$ cat src/rtl/serial_pkg.sv
// Shared types for the serial slave.
//   state_t  : frame FSM state (IDLE between frames, SHIFT while bits move)
//   cnt_w()  : bit-counter width for a given word width; leaves room for
//              an optional trailing parity bit.
package serial_pkg;

  typedef enum logic {
    IDLE  = 1'b0,
    SHIFT = 1'b1
  } state_t;

  // Counter width for the default 8-bit build.
  localparam int BIT_CNT_W_DEF = $clog2(8 + 2);

  function automatic int cnt_w(input int data_w);
    return $clog2(data_w + 2);
  endfunction

endpackage

$ cat src/rtl/serial_slave_ws_if.sv
// Parallel-side handshake bundle of the serial slave.
//   tx_data/tx_valid/tx_ready : word for the next outgoing frame
//   rx_data/rx_valid/rx_ready : last received word, held until accepted
// Modports: slave (the serial block), master (the register/command side).
interface serial_slave_ws_if #(
  parameter int DATA_W = 8
);
  logic [DATA_W-1:0] tx_data;
  logic              tx_valid;
  logic              tx_ready;
  logic [DATA_W-1:0] rx_data;
  logic              rx_valid;
  logic              rx_ready;

  modport slave (
    input  tx_data, tx_valid, rx_ready,
    output tx_ready, rx_data, rx_valid
  );

  modport master (
    output tx_data, tx_valid, rx_ready,
    input  tx_ready, rx_data, rx_valid
  );
endinterface

$ cat src/rtl/serial_slave_ws_sck_edge_sync.sv
// sck_edge_sync: brings the externally clocked sck/rxd pins into the clk
// domain and turns sck transitions into single-cycle strobes.
//   clk, res : system clock, synchronous active-high reset
//   sck, rxd : raw pins
//   rise/fall: one-cycle strobes on synced sck edges (never both at once)
//   idle     : synced sck has been high for IDLE_CYCLES cycles (saturated)
//   rxd_s    : rxd delayed by the same number of stages as sck, so it is
//              the data value seen at the moment rise is reported
module sck_edge_sync #(
  parameter int SYNC_STAGES = 2,
  parameter int IDLE_CYCLES = 16
) (
  input  logic clk,
  input  logic res,
  input  logic sck,
  input  logic rxd,
  output logic rise,
  output logic fall,
  output logic idle,
  output logic rxd_s
);
  localparam int IW = $clog2(IDLE_CYCLES + 1);

  logic [SYNC_STAGES-1:0] sck_q, rxd_q;
  logic                   s, s_d;
  logic [IW-1:0]          idle_cnt;

  assign s = sck_q[SYNC_STAGES-1];

  // sck chain resets high (its idle level) so leaving reset never looks
  // like a falling edge; the idle counter starts saturated.
  always_ff @(posedge clk) begin
    if (res) begin
      sck_q    <= '1;
      rxd_q    <= '0;
      s_d      <= 1'b1;
      idle_cnt <= IW'(IDLE_CYCLES);
    end else begin
      sck_q <= {sck_q[SYNC_STAGES-2:0], sck};
      rxd_q <= {rxd_q[SYNC_STAGES-2:0], rxd};
      s_d   <= s;
      if (!s)
        idle_cnt <= '0;
      else if (idle_cnt != IW'(IDLE_CYCLES))
        idle_cnt <= idle_cnt + 1'b1;
    end
  end

  assign rise  = s & ~s_d;
  assign fall  = ~s & s_d;
  assign idle  = (idle_cnt == IW'(IDLE_CYCLES));
  assign rxd_s = rxd_q[SYNC_STAGES-1];

endmodule

$ cat src/rtl/serial_slave_ws.sv
// serial_slave_ws: clk-synchronous serial slave on a 3-wire link.
// Receives rxd on sck rising edges and drives txd after sck falling edges,
// one DATA_W-bit frame at a time, with valid/ready on the parallel side.
//   clk, res    : system clock, synchronous active-high reset
//   sck, rxd    : link inputs (sck idles high)
//   txd         : link output
//   bus         : parallel tx/rx handshakes (slave modport)
//   busy        : frame in progress
//   rx_overrun  : sticky, a completed word was dropped (rx still full)
//   tx_underrun : pulse, frame started with no tx word (zeros sent)
//   frame_err   : pulse, link went idle mid-frame; partial word dropped
//   rx_perr     : pulse, parity mismatch on a completed frame
// Build option: SERIAL_SLAVE_WS_PARITY_EN appends an even-parity bit to
// every frame; without it rx_perr stays 0.
module serial_slave_ws
  import serial_pkg::*;
#(
  parameter int DATA_W      = 8,
  parameter int SYNC_STAGES = 2,
  parameter int IDLE_CYCLES = 16,
  parameter int LSB_FIRST   = 1
) (
  input  logic             clk,
  input  logic             res,
  input  logic             sck,
  input  logic             rxd,
  output logic             txd,
  serial_slave_ws_if.slave bus,
  output logic             busy,
  output logic             rx_overrun,
  output logic             tx_underrun,
  output logic             frame_err,
  output logic             rx_perr
);
  localparam int CNT_W = cnt_w(DATA_W);
`ifdef SERIAL_SLAVE_WS_PARITY_EN
  localparam int FRAME_BITS = DATA_W + 1;
`else
  localparam int FRAME_BITS = DATA_W;
`endif

  logic rise, fall, idle, rxd_s;

  sck_edge_sync #(
    .SYNC_STAGES (SYNC_STAGES),
    .IDLE_CYCLES (IDLE_CYCLES)
  ) u_sync (
    .clk   (clk),
    .res   (res),
    .sck   (sck),
    .rxd   (rxd),
    .rise  (rise),
    .fall  (fall),
    .idle  (idle),
    .rxd_s (rxd_s)
  );

  state_t                state;
  logic [CNT_W-1:0]      bit_cnt;
  logic [FRAME_BITS-1:0] tx_sr, rx_sr, load_frame;
  logic [DATA_W-1:0]     hold, rx_data_q;
  logic                  hold_full, rx_valid_q, done, tx_bit;

  // Both shift registers hold the frame in wire order (bit 0 goes first),
  // so bit order only matters when packing/unpacking the word.
  function automatic logic [FRAME_BITS-1:0] tx_frame(input logic [DATA_W-1:0] w);
    logic [DATA_W-1:0] o;
    for (int i = 0; i < DATA_W; i++)
      o[i] = (LSB_FIRST != 0) ? w[i] : w[DATA_W-1-i];
`ifdef SERIAL_SLAVE_WS_PARITY_EN
    return {^w, o};
`else
    return o;
`endif
  endfunction

  function automatic logic [DATA_W-1:0] rx_word(input logic [DATA_W-1:0] f);
    logic [DATA_W-1:0] o;
    for (int i = 0; i < DATA_W; i++)
      o[i] = (LSB_FIRST != 0) ? f[i] : f[DATA_W-1-i];
    return o;
  endfunction

  // An empty hold register sends an all-zero frame (parity of 0 is 0).
  assign load_frame = tx_frame(hold_full ? hold : '0);

  always_ff @(posedge clk) begin
    if (res) begin
      state       <= IDLE;
      bit_cnt     <= '0;
      tx_sr       <= '0;
      rx_sr       <= '0;
      hold        <= '0;
      hold_full   <= 1'b0;
      rx_data_q   <= '0;
      rx_valid_q  <= 1'b0;
      done        <= 1'b0;
      tx_bit      <= 1'b0;
      txd         <= 1'b0;
      rx_overrun  <= 1'b0;
      tx_underrun <= 1'b0;
      frame_err   <= 1'b0;
      rx_perr     <= 1'b0;
    end else begin
      tx_underrun <= 1'b0;
      frame_err   <= 1'b0;
      rx_perr     <= 1'b0;
      // Extra output flop keeps txd latency at SYNC_STAGES+2 after the pin edge.
      txd         <= tx_bit;

      if (bus.tx_valid && !hold_full) begin
        hold      <= bus.tx_data;
        hold_full <= 1'b1;
      end

      if (rx_valid_q && bus.rx_ready)
        rx_valid_q <= 1'b0;

      case (state)
        IDLE: begin
          if (fall) begin
            state       <= SHIFT;
            bit_cnt     <= '0;
            tx_bit      <= load_frame[0];
            tx_sr       <= load_frame >> 1;
            tx_underrun <= ~hold_full;
            // Only clear when full; an empty hold may be loading this cycle.
            if (hold_full)
              hold_full <= 1'b0;
          end
        end

        SHIFT: begin
          if (done) begin
            // Delivery one cycle after the last rise; a same-cycle accept
            // frees the slot so the new word is not counted as overrun.
            if (!rx_valid_q || bus.rx_ready) begin
              rx_data_q  <= rx_word(rx_sr[DATA_W-1:0]);
              rx_valid_q <= 1'b1;
            end else begin
              rx_overrun <= 1'b1;
            end
`ifdef SERIAL_SLAVE_WS_PARITY_EN
            // Even parity: data plus parity bit must XOR to 0.
            rx_perr <= ^rx_sr;
`endif
            done    <= 1'b0;
            state   <= IDLE;
            bit_cnt <= '0;
            tx_bit  <= 1'b0;
          end else if (idle) begin
            frame_err <= 1'b1;
            state     <= IDLE;
            bit_cnt   <= '0;
            tx_bit    <= 1'b0;
          end else if (rise) begin
            rx_sr   <= {rxd_s, rx_sr[FRAME_BITS-1:1]};
            bit_cnt <= bit_cnt + 1'b1;
            if (bit_cnt == CNT_W'(FRAME_BITS - 1))
              done <= 1'b1;
          end else if (fall) begin
            tx_bit <= tx_sr[0];
            tx_sr  <= tx_sr >> 1;
          end
        end

        default: state <= IDLE;
      endcase
    end
  end

  assign bus.tx_ready = ~hold_full;
  assign bus.rx_data  = rx_data_q;
  assign bus.rx_valid = rx_valid_q;
  assign busy         = (state == SHIFT);

endmodule
$ cat src/flat_wrapper.sv
// flat-port wrapper written by rule: the top's interface ports become plain ports
module serial_slave_ws_flat import serial_pkg::*;
#(
  parameter int DATA_W      = 8,
  parameter int SYNC_STAGES = 2,
  parameter int IDLE_CYCLES = 16,
  parameter int LSB_FIRST   = 1
)
  (clk, res, sck, rxd, txd, busy, rx_overrun, tx_underrun, frame_err, rx_perr, bus_tx_data, bus_tx_valid, bus_rx_ready, bus_tx_ready, bus_rx_data, bus_rx_valid);
  serial_slave_ws_if #(.DATA_W(DATA_W)) bus_i ();
  input  logic clk;
  input  logic res;
  input  logic sck;
  input  logic rxd;
  output logic txd;
  output logic busy;
  output logic rx_overrun;
  output logic tx_underrun;
  output logic frame_err;
  output logic rx_perr;
  input wire logic [$bits(bus_i.tx_data)-1:0] bus_tx_data;
  input wire logic [$bits(bus_i.tx_valid)-1:0] bus_tx_valid;
  input wire logic [$bits(bus_i.rx_ready)-1:0] bus_rx_ready;
  output wire logic [$bits(bus_i.tx_ready)-1:0] bus_tx_ready;
  output wire logic [$bits(bus_i.rx_data)-1:0] bus_rx_data;
  output wire logic [$bits(bus_i.rx_valid)-1:0] bus_rx_valid;
  assign bus_i.tx_data = bus_tx_data;
  assign bus_i.tx_valid = bus_tx_valid;
  assign bus_i.rx_ready = bus_rx_ready;
  assign bus_tx_ready = bus_i.tx_ready;
  assign bus_rx_data = bus_i.rx_data;
  assign bus_rx_valid = bus_i.rx_valid;
  serial_slave_ws #(.DATA_W(DATA_W), .SYNC_STAGES(SYNC_STAGES), .IDLE_CYCLES(IDLE_CYCLES), .LSB_FIRST(LSB_FIRST)) u_core (.clk(clk), .res(res), .sck(sck), .rxd(rxd), .txd(txd), .bus(bus_i), .busy(busy), .rx_overrun(rx_overrun), .tx_underrun(tx_underrun), .frame_err(frame_err), .rx_perr(rx_perr));
endmodule
$ cat config.mk
export PLATFORM = asap7
export DESIGN_NAME = serial_slave_ws_flat
export DESIGN_NICKNAME = d
export VERILOG_FILES = /design/src/rtl/serial_pkg.sv /design/src/rtl/serial_slave_ws_if.sv /design/src/rtl/serial_slave_ws_sck_edge_sync.sv /design/src/rtl/serial_slave_ws.sv /design/src/flat_wrapper.sv
export SDC_FILE = /design/constraint.sdc
export NUM_CORES = 1
export LEC_CHECK = 0
export BUFFER_PORTS_ARGS = -buffer_cell BUFx2_ASAP7_75t_R
export CORE_MARGIN = 2
export CORE_UTILIZATION = 30
export CORNER = BC
export CTS_CLUSTER_DIAMETER = 25
export DETAILED_ROUTE_END_ITERATION = 12
export SLEW_MARGIN = 25
export SYNTH_ARGS = -nofsm -noshare
export SYNTH_HDL_FRONTEND = slang
export SYNTH_SLANG_ARGS = --single-unit
$ cat constraint.sdc
# times in ps, capacitances in fF
create_clock -name clk -period 240 [get_ports clk]
set_input_delay 0 -clock clk [delete_from_list [all_inputs] [get_ports clk]]
set_output_delay 0 -clock clk [all_outputs]
set_load 2 [all_outputs]
### Yosys cells after proc, flatten, opt, wreduce, memory -nomap -nowiden

Index checks and enable logic that the tools add are counted.

| word-level totals | value |
|---|---|
| register bits after elaboration | 55 |
| input bits | 14 |
| output and inout port bits | 16 |
| word-level logic and storage cells | 94 |

| cells by class | value |
|---|---|
| $add $sub $neg | 2 |
| equal/unequal tests | 12 |
| muxes and demuxes | 37 |
| bitwise operators | 10 |
| reductions and logical operators | 14 |

Operator list:

| operator | count |
|---|---|
| $mux W8 | 6 |
| $mux W1 | 21 |
| $mux W4 | 4 |
| $pmux W8 S2 | 1 |
| $mux W5 | 2 |
| $reduce_and A3 Y1 | 3 |
| $ne A4 B2 Y1 const B | 2 |
| $not A1 Y1 | 8 |
| $pmux W4 S2 | 1 |
| $ne A2 B1 Y1 const B | 3 |
| $ne A2 B2 Y1 const B | 3 |
| $reduce_or A3 Y1 | 2 |
| $add A5 B1 Y5 const B | 1 |
| $eq A5 B5 Y1 const B | 1 |
| $ne A5 B5 Y1 const B | 1 |
| $reduce_and A5 Y1 | 1 |
| $add A4 B1 Y4 const B | 1 |
| $eq A4 B3 Y1 const B | 1 |
| $ne A4 B4 Y1 const B | 1 |
| $pmux W1 S2 | 2 |
| $reduce_and A4 Y1 | 1 |
| $and A1 B1 Y1 | 2 |
| $logic_and A1 B1 Y1 | 2 |
| $logic_not A1 Y1 | 2 |
| other kinds (3) | 3 |

### Depth between registers and ports, before layout

Gate-level depths: netlist of the first run.

| depth | value |
|---|---|
| depth in word-level cells | 7 |
| gate-level depth with buffers | 5 |
| depth with buffers taken out | 4 |

### Cells and area by module

From an unflattened synthesis of the first run, not the netlist that was laid out.

| unflattened totals | value |
|---|---|
| cell total of the unflattened synthesis | 246 |
| area total of the unflattened synthesis | 33.811 um2 |

By module, submodules not included:

| module | instances | cells each | area an instance (um2) | sequential area each (um2) |
|---|---|---|---|---|
| serial_slave_ws | 1 | 210 | 28.256 | 12.830 |
| sck_edge_sync | 1 | 36 | 5.555 | 2.916 |

### Worst setup path before layout of the first run

No wires, ideal clock.

| timing path | value |
|---|---|
| path type | reg-to-reg |
| start | reg u_core.u_sync.idle_cnt[0] |
| end | reg u_core.bit_cnt[2] |
| library setup time | 8.5 ps |
| arrival | 188.6 ps |
| data required time | 231.5 ps |
| setup slack | 42.9 ps |
| stages on the path, launching flop included | 5 |
| path buffers | 0 |
| period minus slack after synthesis | 197.1 ps |
| cell sequence | DFFHQNx1 AND4x2 AOI211x1 OA211x2 OA31x2 |

| on the way | value |
|---|---|
| cells in the longest elaborated chain, start to end | 4 |
| elaborated cells on any way between the ends | 6 |
| those cells by class | eq/ne (2); mux (3); reduce/logical (1) |

Ends and longest elaborated chain:

| item | RTL line | text |
|---|---|---|
| start: declaration | serial_slave_ws_sck_edge_sync.sv:26 | `logic [IW-1:0] idle_cnt;` |
| start signal: assignment | serial_slave_ws_sck_edge_sync.sv:37 | `idle_cnt <= IW'(IDLE_CYCLES);` |
| start signal: assignment | serial_slave_ws_sck_edge_sync.sv:45 | `idle_cnt <= idle_cnt + 1'b1;` |
| $eq A5 B5 Y1 (*) | serial_slave_ws_sck_edge_sync.sv:51 | `assign idle = (idle_cnt == IW'(IDLE_CYCLES));` |
| $mux W4 | serial_slave_ws.sv:151 | `end else if (idle) begin` |
| $mux W4 | serial_slave_ws.sv:134 | `if (done) begin` |
| $pmux W4 S2 | serial_slave_ws.sv:119 | `case (state)` |
| end signal: assignment | serial_slave_ws.sv:158 | `bit_cnt <= bit_cnt + 1'b1;` |
| end: declaration | serial_slave_ws.sv:59 | `logic [CNT_W-1:0] bit_cnt;` |

Every way passes the cells marked *; elsewhere a longest branch is shown, timed or not.
A chain may end at the register's enable or synchronous reset.

### Worst setup path after layout of the first run

Ends and elaborated chain as after synthesis.

==> results of run 1 <==
worst reg2reg max path, stage delays in order, from the launching register on:
cell and delay (ps):
DFFHQNx1 55, AND4x2 38, AOI211x1 53, OA211x2 57, OA31x2 17
state kept, by name (all words and copies together), names as in the netlist, 2 cells and up:
| register | flops |
|---|---|
| u_core.bus.rx_data | 8 |
| u_core.hold | 8 |
| u_core.rx_sr | 8 |
| u_core.tx_sr | 7 |
| u_core.u_sync.idle_cnt | 5 |
| u_core.bit_cnt | 4 |
| u_core.u_sync.rxd_q | 2 |
| u_core.u_sync.sck_q | 2 |
power breakdown:
group          leakage [nW]  total [mW]  switching, mW  internal [mW]
combinational          14.7      0.0821         0.0389         0.0432
clock                 0.442       0.162          0.122         0.0404
sequential             8.72       0.363         0.0101          0.353
total                  23.8       0.608          0.171          0.437
worst paths after layout:
| check | endpoint | cells after the start |
|---|---|---|
| worst max-delay path | u_core.bit_cnt[2] | 4 |
| worst min register to register | u_core.u_sync.sck_q[1] | 1 |
| worst max register to register | u_core.bit_cnt[2] | 4 |
| worst min-delay path | u_core.hold_full | 4 |
layout make-up:
cell class / count / area, sq um
multi-input combinational: 143 / 15.62
clock buffer: 5 / 0.3645
timing repair buffer: 67 / 4.943
inverter: 25 / 1.108
tie: 1 / 0.04374
fill: 511 / 66.95
tap: 76 / 2.216
clock inverter: 3 / 0.4957
sequential: 54 / 15.75
per-layer routing:
layer  share of wire, %  up-vias  track usage (%)
M5                  1.9        0           0.7385
M3                   44       85            6.313
M4                  7.2       16            1.666
M7                    0        -                0
M1                    -      947                -
M2                   47     1183            7.766
M6                    0        0                0
repair_timing:
action	in CTS	in global routing
hold buffers	35	0
gates resized for setup	0	0
endpoints found under the hold margin	31	0
cell families after synthesis:
logic type	share of synthesized area, %
and+or+nand+nor	20.13
other	0.1304
xor gates and xnor gates	0.9565
buffers and inverters	6.348
DFF	46.96
AOI/OAI and AO/OA	25.48
layout by cell type, fill, tap and decap left out, types with 2 or more instances in the layout:
master,netlist,layout
AO21x1,8,8
OAI21x1,2,2
OA211x2,21,21
NOR2x1,7,7
BUFx2,12,68
AO221x1,2,2
OR3x1,5,5
AND3x1,23,23
AND2x2,6,6
AO32x1,2,2
OA21x2,13,13
DFFHQNx1,54,54
AOI211x1,15,15
INVx1,24,24
NAND2x1,22,22
OR2x2,3,3
AND4x2,2,2
BUFx3,0,4
metrics by stage:
step	setup slack, ps	util [%]
2_1_floorplan	42.87	-
3_3_place_gp	20.50	34.54
3_5_place_dp	19.28	34.54
4_1_cts	20.90	37.71
5_1_grt	10.24	37.71
6_report	18.91	37.71
==> reports/qor.log, run 1 <==
qor: sta.maxSlewViolCount 0
qor: clock_network.cts_buffer_count 5
qor: drt.detailroute.wirelength.m3 251 um
qor: power.power.ir.vdd_worst 0.003973 V
qor: global_routing.global_route.overflow_total 0
qor: yosys.synth_fp_nets 250
qor: drt.drtPass1Iterations 3
qor: yosys.synth-seq-cells 54
qor: sta.period_needed 221.1 ps
qor: cells_and_area.num-nets-final 311
qor: floorplan.core-area 107.5 sq um
qor: placement.detailed_place_hpwl 407.5 um
qor: sta.achievable-frequency 4.523 GHz
qor: min_path.hp-class in -> reg
qor: clock_network.cts_root_buffer BUFx2
qor: sta.worst_pin_slew 143.1 ps
qor: yosys.yosys.area.top_type DFFHQNx1
qor: clock_network.clkSlewWorstSetupHoldPaths 40 ps
qor: yosys.synthMostInstantiatedCell DFFHQNx1
qor: floorplan.floorplan.die_area 212.3 sq um
qor: placement.placedCellCount 331
qor: power.power 0.6078 mW
qor: cells_and_area.layoutNonFillerInstCount 374
qor: placement.port_buffers 28
qor: critical_path.worst_setup_path_start_kind register
qor: sta.timing.final.hold_violations 1
qor: drt.wl_m2 268 um
qor: clock_network.ctsLongestPathBuffers 2
qor: run.max_cap_viol_count 0
qor: critical_path.cp_data_required_time 283 ps
qor: critical_path.setup.reg_to_reg.worst_slack 19 ps
qor: critical_path.r2r_start u_core.u_sync.idle_cnt[0]
qor: cells_and_area.post_route_cells_drive_above_1_share 41.95%
qor: yosys.synth_cells 236
qor: drt.detail_route.drc_violations 0
qor: drt.wl_per_cell 1.532 um
qor: clock_network.cts_tree done
qor: yosys.synth-seq-area-share 46.96%
qor: drt.detail_route.vias_per_cell 5.965
qor: drt.number_of_drc_markers_in_iteration_0 42
qor: yosys.postSynth.asyncResetShare 0%
qor: global_routing.grt_first_pass_wirelength 967 um
qor: clock_network.clock_latency 46 ps
qor: critical_path.critical_path.cell_chain AND4x2, AOI211x1, OA211x2, OA31x2
qor: floorplan.effective_utilization_at_floorplan 31.20%
qor: critical_path.worst_setup_ep_type register
qor: power.power.static_leakage 23.81 nW
qor: sta.setup-tns-final 0 ps
qor: critical_path.critical_path.max_stage_delay 55 ps
qor: critical_path.worst_path_max_delay_cell DFFHQNx1
qor: critical_path.crit_path_start u_core.u_sync.idle_cnt[0]
qor: sta.final.period_utilization 92.12%
qor: sta.worst_hold_slack -1.421 ps
qor: floorplan.rows 38
qor: clock_network.cts_sinks 54
qor: global_routing.grtUsageTotal 3.375%
qor: yosys.synth_flop_type DFFHQNx1
qor: min_path.timing.hold.worst.start res
qor: cells_and_area.area_growth 20.87%
qor: cells_and_area.insertedDiodeCount 0
qor: drt.totalWireLength 573 um
qor: run_status.violations_in_the_final_reports hold timing
qor: floorplan.number_of_placed_i_o_pins 30
qor: sta.finClkSkew 5.109 ps
qor: global_routing.grt_start_max_net_pins 32
qor: run_status.status finished, violations left
qor: yosys.yosys.area.top_type_share 46.96%
qor: yosys.synthesis.area_per_instance 0.1421 sq um
qor: floorplan.dieWidth 14.57 um
qor: global_routing.first_global_vias 2084
qor: drt.vias 2231
qor: clock_network.post-cts-setup-buffers 0
qor: critical_path.critPathArrivalTime 265 ps
qor: sta.grt_setup_unrepaired no
qor: yosys.ys.warnings.count 1
qor: drt.m4_wirelength 41 um
qor: yosys.netlist_area 33.53 sq um
qor: power.ratio_of_total_power_to_cell_area 15000 mW/mm^2
qor: drt.route.antenna.remaining_nets 0
qor: critical_path.cp_num_buf_inv 0
qor: floorplan.die_height 14.57 um
qor: critical_path.worstSetupPathType reg -> reg
qor: clock_network.clock_tree.htree_level_count 2
qor: critical_path.critical_path_peak_fanout 11
qor: yosys.synth_top_cells_by_area DFFHQNx1 (47%), AOI211x1 (7.8%), OA211x2 (7.3%), AND3x1 (6.0%), NAND2x1 (5.7%)
qor: yosys.yosys-top-cells-count DFFHQNx1 (54), INVx1 (24), AND3x1 (23)
qor: placement.routability_congestion 0.5319
qor: sta.timing.max_slew.rel_slack 55.28%
qor: yosys.synth_cell_type_count 32
qor: critical_path.timing.critical_path.max_delay_family compound AO/OA/AOI/OAI gates
qor: placement.post_dp_cell_area 37.12 sq um
qor: cells_and_area.fin_area 40.53 sq um
qor: sta.setup_violations 0
Power figures use the tool's default switching activity.
==> run 2, diff against run 1 <==
--- a/config.mk
+++ b/config.mk
@@ -6,7 +6,6 @@
 export NUM_CORES = 1
 export LEC_CHECK = 0
 export BUFFER_PORTS_ARGS = -buffer_cell BUFx2_ASAP7_75t_R
-export CORE_MARGIN = 2
 export CORE_UTILIZATION = 30
 export CORNER = BC
 export CTS_CLUSTER_DIAMETER = 25
==> constraint.sdc (replaced) <==
# times in ps, capacitances in fF
create_clock -name clk -period 190 [get_ports clk]
set_input_delay 0 -clock clk [delete_from_list [all_inputs] [get_ports clk]]
set_output_delay 0 -clock clk [all_outputs]
set_load 2 [all_outputs]
==> run 2 against run 1 <==
- the run now ends clean
- fmax grew 27%
- clock skew decreased by 0.57 ps
- non-clock buffer count grew 10
- critical endpoint is now u_core.tx_sr[0]
- largest cell class unchanged
- highest routed layer unchanged
==> reports/qor.log, run 2 (same netlist as run 1, synthesis figures left out) <==
qor: min_path.hp-class in -> reg
qor: min_path.worst_hold_path.endpoint u_core.hold_full
qor: drt.route.antenna.remaining_nets 0
qor: global_routing.global_route.overflow_total 0
qor: clock_network.ctsLongestPathBuffers 2
qor: critical_path.setup.reg_to_reg.worst_slack 16 ps
qor: critical_path.ff2ff_path_depth 4
qor: power.netSwitchingFraction 23.46%
qor: drt.wl_m2 244 um
qor: sta.period_needed 173.6 ps
qor: cells_and_area.mostFrequentLayoutCell BUFx2
qor: sta.final.period_utilization 91.35%
qor: floorplan.effective_utilization_at_floorplan 31.04%
qor: power.clockPowerShare 34.2%
qor: global_routing.first_global_vias 2183
qor: drt.detail_route.drc_violations 0
qor: cells_and_area.num-nets-final 321
qor: sta.timing.max_slew.rel_slack 76.84%
qor: cells_and_area.fill_cell_instance_count_of_the_final_layout 522
qor: drt.number_of_drc_markers_in_iteration_0 46
qor: sta.maxSlewViolCount 0
qor: global_routing.grt_start_max_net_pins 23
qor: sta.achievable-frequency 5.762 GHz
qor: critical_path.worst_setup_path_start_kind register
qor: power.total_switching_power 0.2025 mW
qor: sta.timing.final.hold_violations 0
qor: sta.finClkSkew 4.542 ps
qor: clock_network.clock_latency 43 ps
qor: placement.port_buffers 28
qor: floorplan.die_height 12.57 um
qor: cells_and_area.layoutNonFillerInstCount 384
qor: sta.setup_violations 0
qor: drt.m4_wirelength 34 um
qor: critical_path.worst_setup_ep_type register
qor: cells_and_area.fin_area 41.77 sq um
qor: drt.detail_route.vias_per_cell 5.867
qor: clock_network.clkSlewWorstSetupHoldPaths 37 ps
qor: power.power.static_leakage 25.63 nW
qor: drt.vias 2253
qor: power.ratio_of_total_power_to_cell_area 20660 mW/mm^2
qor: placement.post_dp_cell_area 38.14 sq um
qor: global_routing.grtUsageTotal 4.274%
qor: min_path.timing.hold.worst.start res
qor: placement.placedCellCount 342
qor: cells_and_area.insertedDiodeCount 0
qor: clock_network.cts_root_buffer BUFx2
qor: cells_and_area.area_growth 24.57%
qor: sta.grt_setup_unrepaired no
qor: run.max_cap_viol_count 0
qor: placement.routability_congestion 0.5136
qor: placement.detailed_place_hpwl 389 um
qor: critical_path.r2r_start u_core.busy
qor: power.intPower 0.6605 mW
qor: floorplan.core-area 108.0 sq um
qor: sta.setup-tns-final 0 ps
qor: cells_and_area.post_route_cells_drive_above_1_share 43.83%
qor: critical_path.worstSetupPathType reg -> reg
qor: min_path.min_path_cells 4
qor: drt.drtPass1Iterations 2
qor: sta.worst_pin_slew 74.13 ps
qor: clock_network.clock_tree.htree_level_count 2
qor: floorplan.dieWidth 12.57 um
qor: drt.totalWireLength 550 um
qor: floorplan.rows 38
qor: floorplan.number_of_placed_i_o_pins 30
qor: global_routing.grt_first_pass_wirelength 925 um
qor: power.power.ir.vdd_worst 0.006653 V
qor: clock_network.cts_buffer_count 5
qor: power.combPwrFrac 13.0%
qor: sta.worst_hold_slack 1.187 ps
qor: drt.routed.top_layer M5
qor: run_status.status complete, no violations
qor: power.power.sequential.fraction 52.8%
qor: clock_network.cts.repair.resized 0
qor: critical_path.cp_data_required_time 224 ps
qor: drt.detailroute.wirelength.m3 263 um
qor: floorplan.floorplan.die_area 158.1 sq um
qor: critical_path.critical_path_peak_fanout 8
qor: cells_and_area.mostFrequentLayoutCells BUFx2 (67), DFFHQNx1 (54), INVx1 (24), AND3x1 (23), NAND2x1 (22)
qor: drt.wl_per_cell 1.432 um
qor: critical_path.critPathArrivalTime 208 ps
qor: clock_network.cts_tree done
qor: clock_network.cts_sinks 54
qor: critical_path.worstReg2RegEnd u_core.tx_sr[0]
## run 2: cell types whose count changed in the layout (fill, tap and decap cells not counted)
cell | before | now
BUFx12 | 0 | 1
BUFx2 | 68 | 67
BUFx24 | 0 | 1
BUFx3 | 4 | 14
BUFx4f | 0 | 1
BUFx6f | 0 | 1
CKINVDCx5p33 | 1 | 0
INVx3 | 1 | 0
INVx5 | 1 | 0
## run 2: critical path: stages, from the launching register on
cell and delay, ps:
DFFHQNx1 53, OR2x2 25, AND3x1 27, NAND2x1 31
OA211x2 27
## run 2: cell type report
type                    instances  area (sq um)  area share (%)
clock buffers                   8         1.152           2.757
inverters                      25         1.108           2.653
multi-input cells             143         15.62           37.38
flip-flops and latches         54         15.75           37.70
well taps                      76         2.216           5.305
tie cells                       1       0.04374          0.1047
repair buffers                 77         5.890           14.10
## run 2: worst max path at each step
stage,startpoint,endpoint,depth (start not counted)
floorplan,u_core.u_sync.idle_cnt[0],u_core.bit_cnt[2],4
global placement,u_core.busy,u_core.tx_sr[0],4
detailed placement,u_core.busy,u_core.tx_sr[0],4
CTS,u_core.busy,u_core.tx_sr[0],4
global route,u_core.busy,u_core.tx_sr[0],4
finish,u_core.busy,u_core.tx_sr[0],4
## run 2: power groups by stage
stage / logic (mW) / registers [mW] / clock network [mW]
floorplan: 0.0736 / 0.473 / 0
global placement: 0.0952 / 0.472 / 0
detailed placement: 0.0955 / 0.472 / 0
CTS: 0.112 / 0.456 / 0.298
global route: 0.118 / 0.457 / 0.310
finish: 0.112 / 0.456 / 0.295
## run 2: what timing repair did
action                                 in CTS  in global routing
hold buffers                               33                  1
endpoints found under the hold margin      31                  1
setup buffers                               0                  0
## run 2: routing by layer
metal / global-route usage, % / up-vias
M1: - / 967
M2: 9.535 / 1186
M3: 8.555 / 87
M4: 1.726 / 13
M5: 0.9669 / 0
M6: 0 / 0
M7: 0 / -
## run 2: metrics by stage
stage / power [mW] / setup slack (ps) / utilization (%)
after floorplan: 0.5470 / -2.576 / -
after global placement: 0.5676 / 17.92 / 35.30
after detailed placement: 0.5678 / 19.03 / 35.30
after CTS: 0.8663 / 16.41 / 38.60
after global routing: 0.8856 / 11.23 / 38.66
final: 0.8631 / 16.44 / 38.66
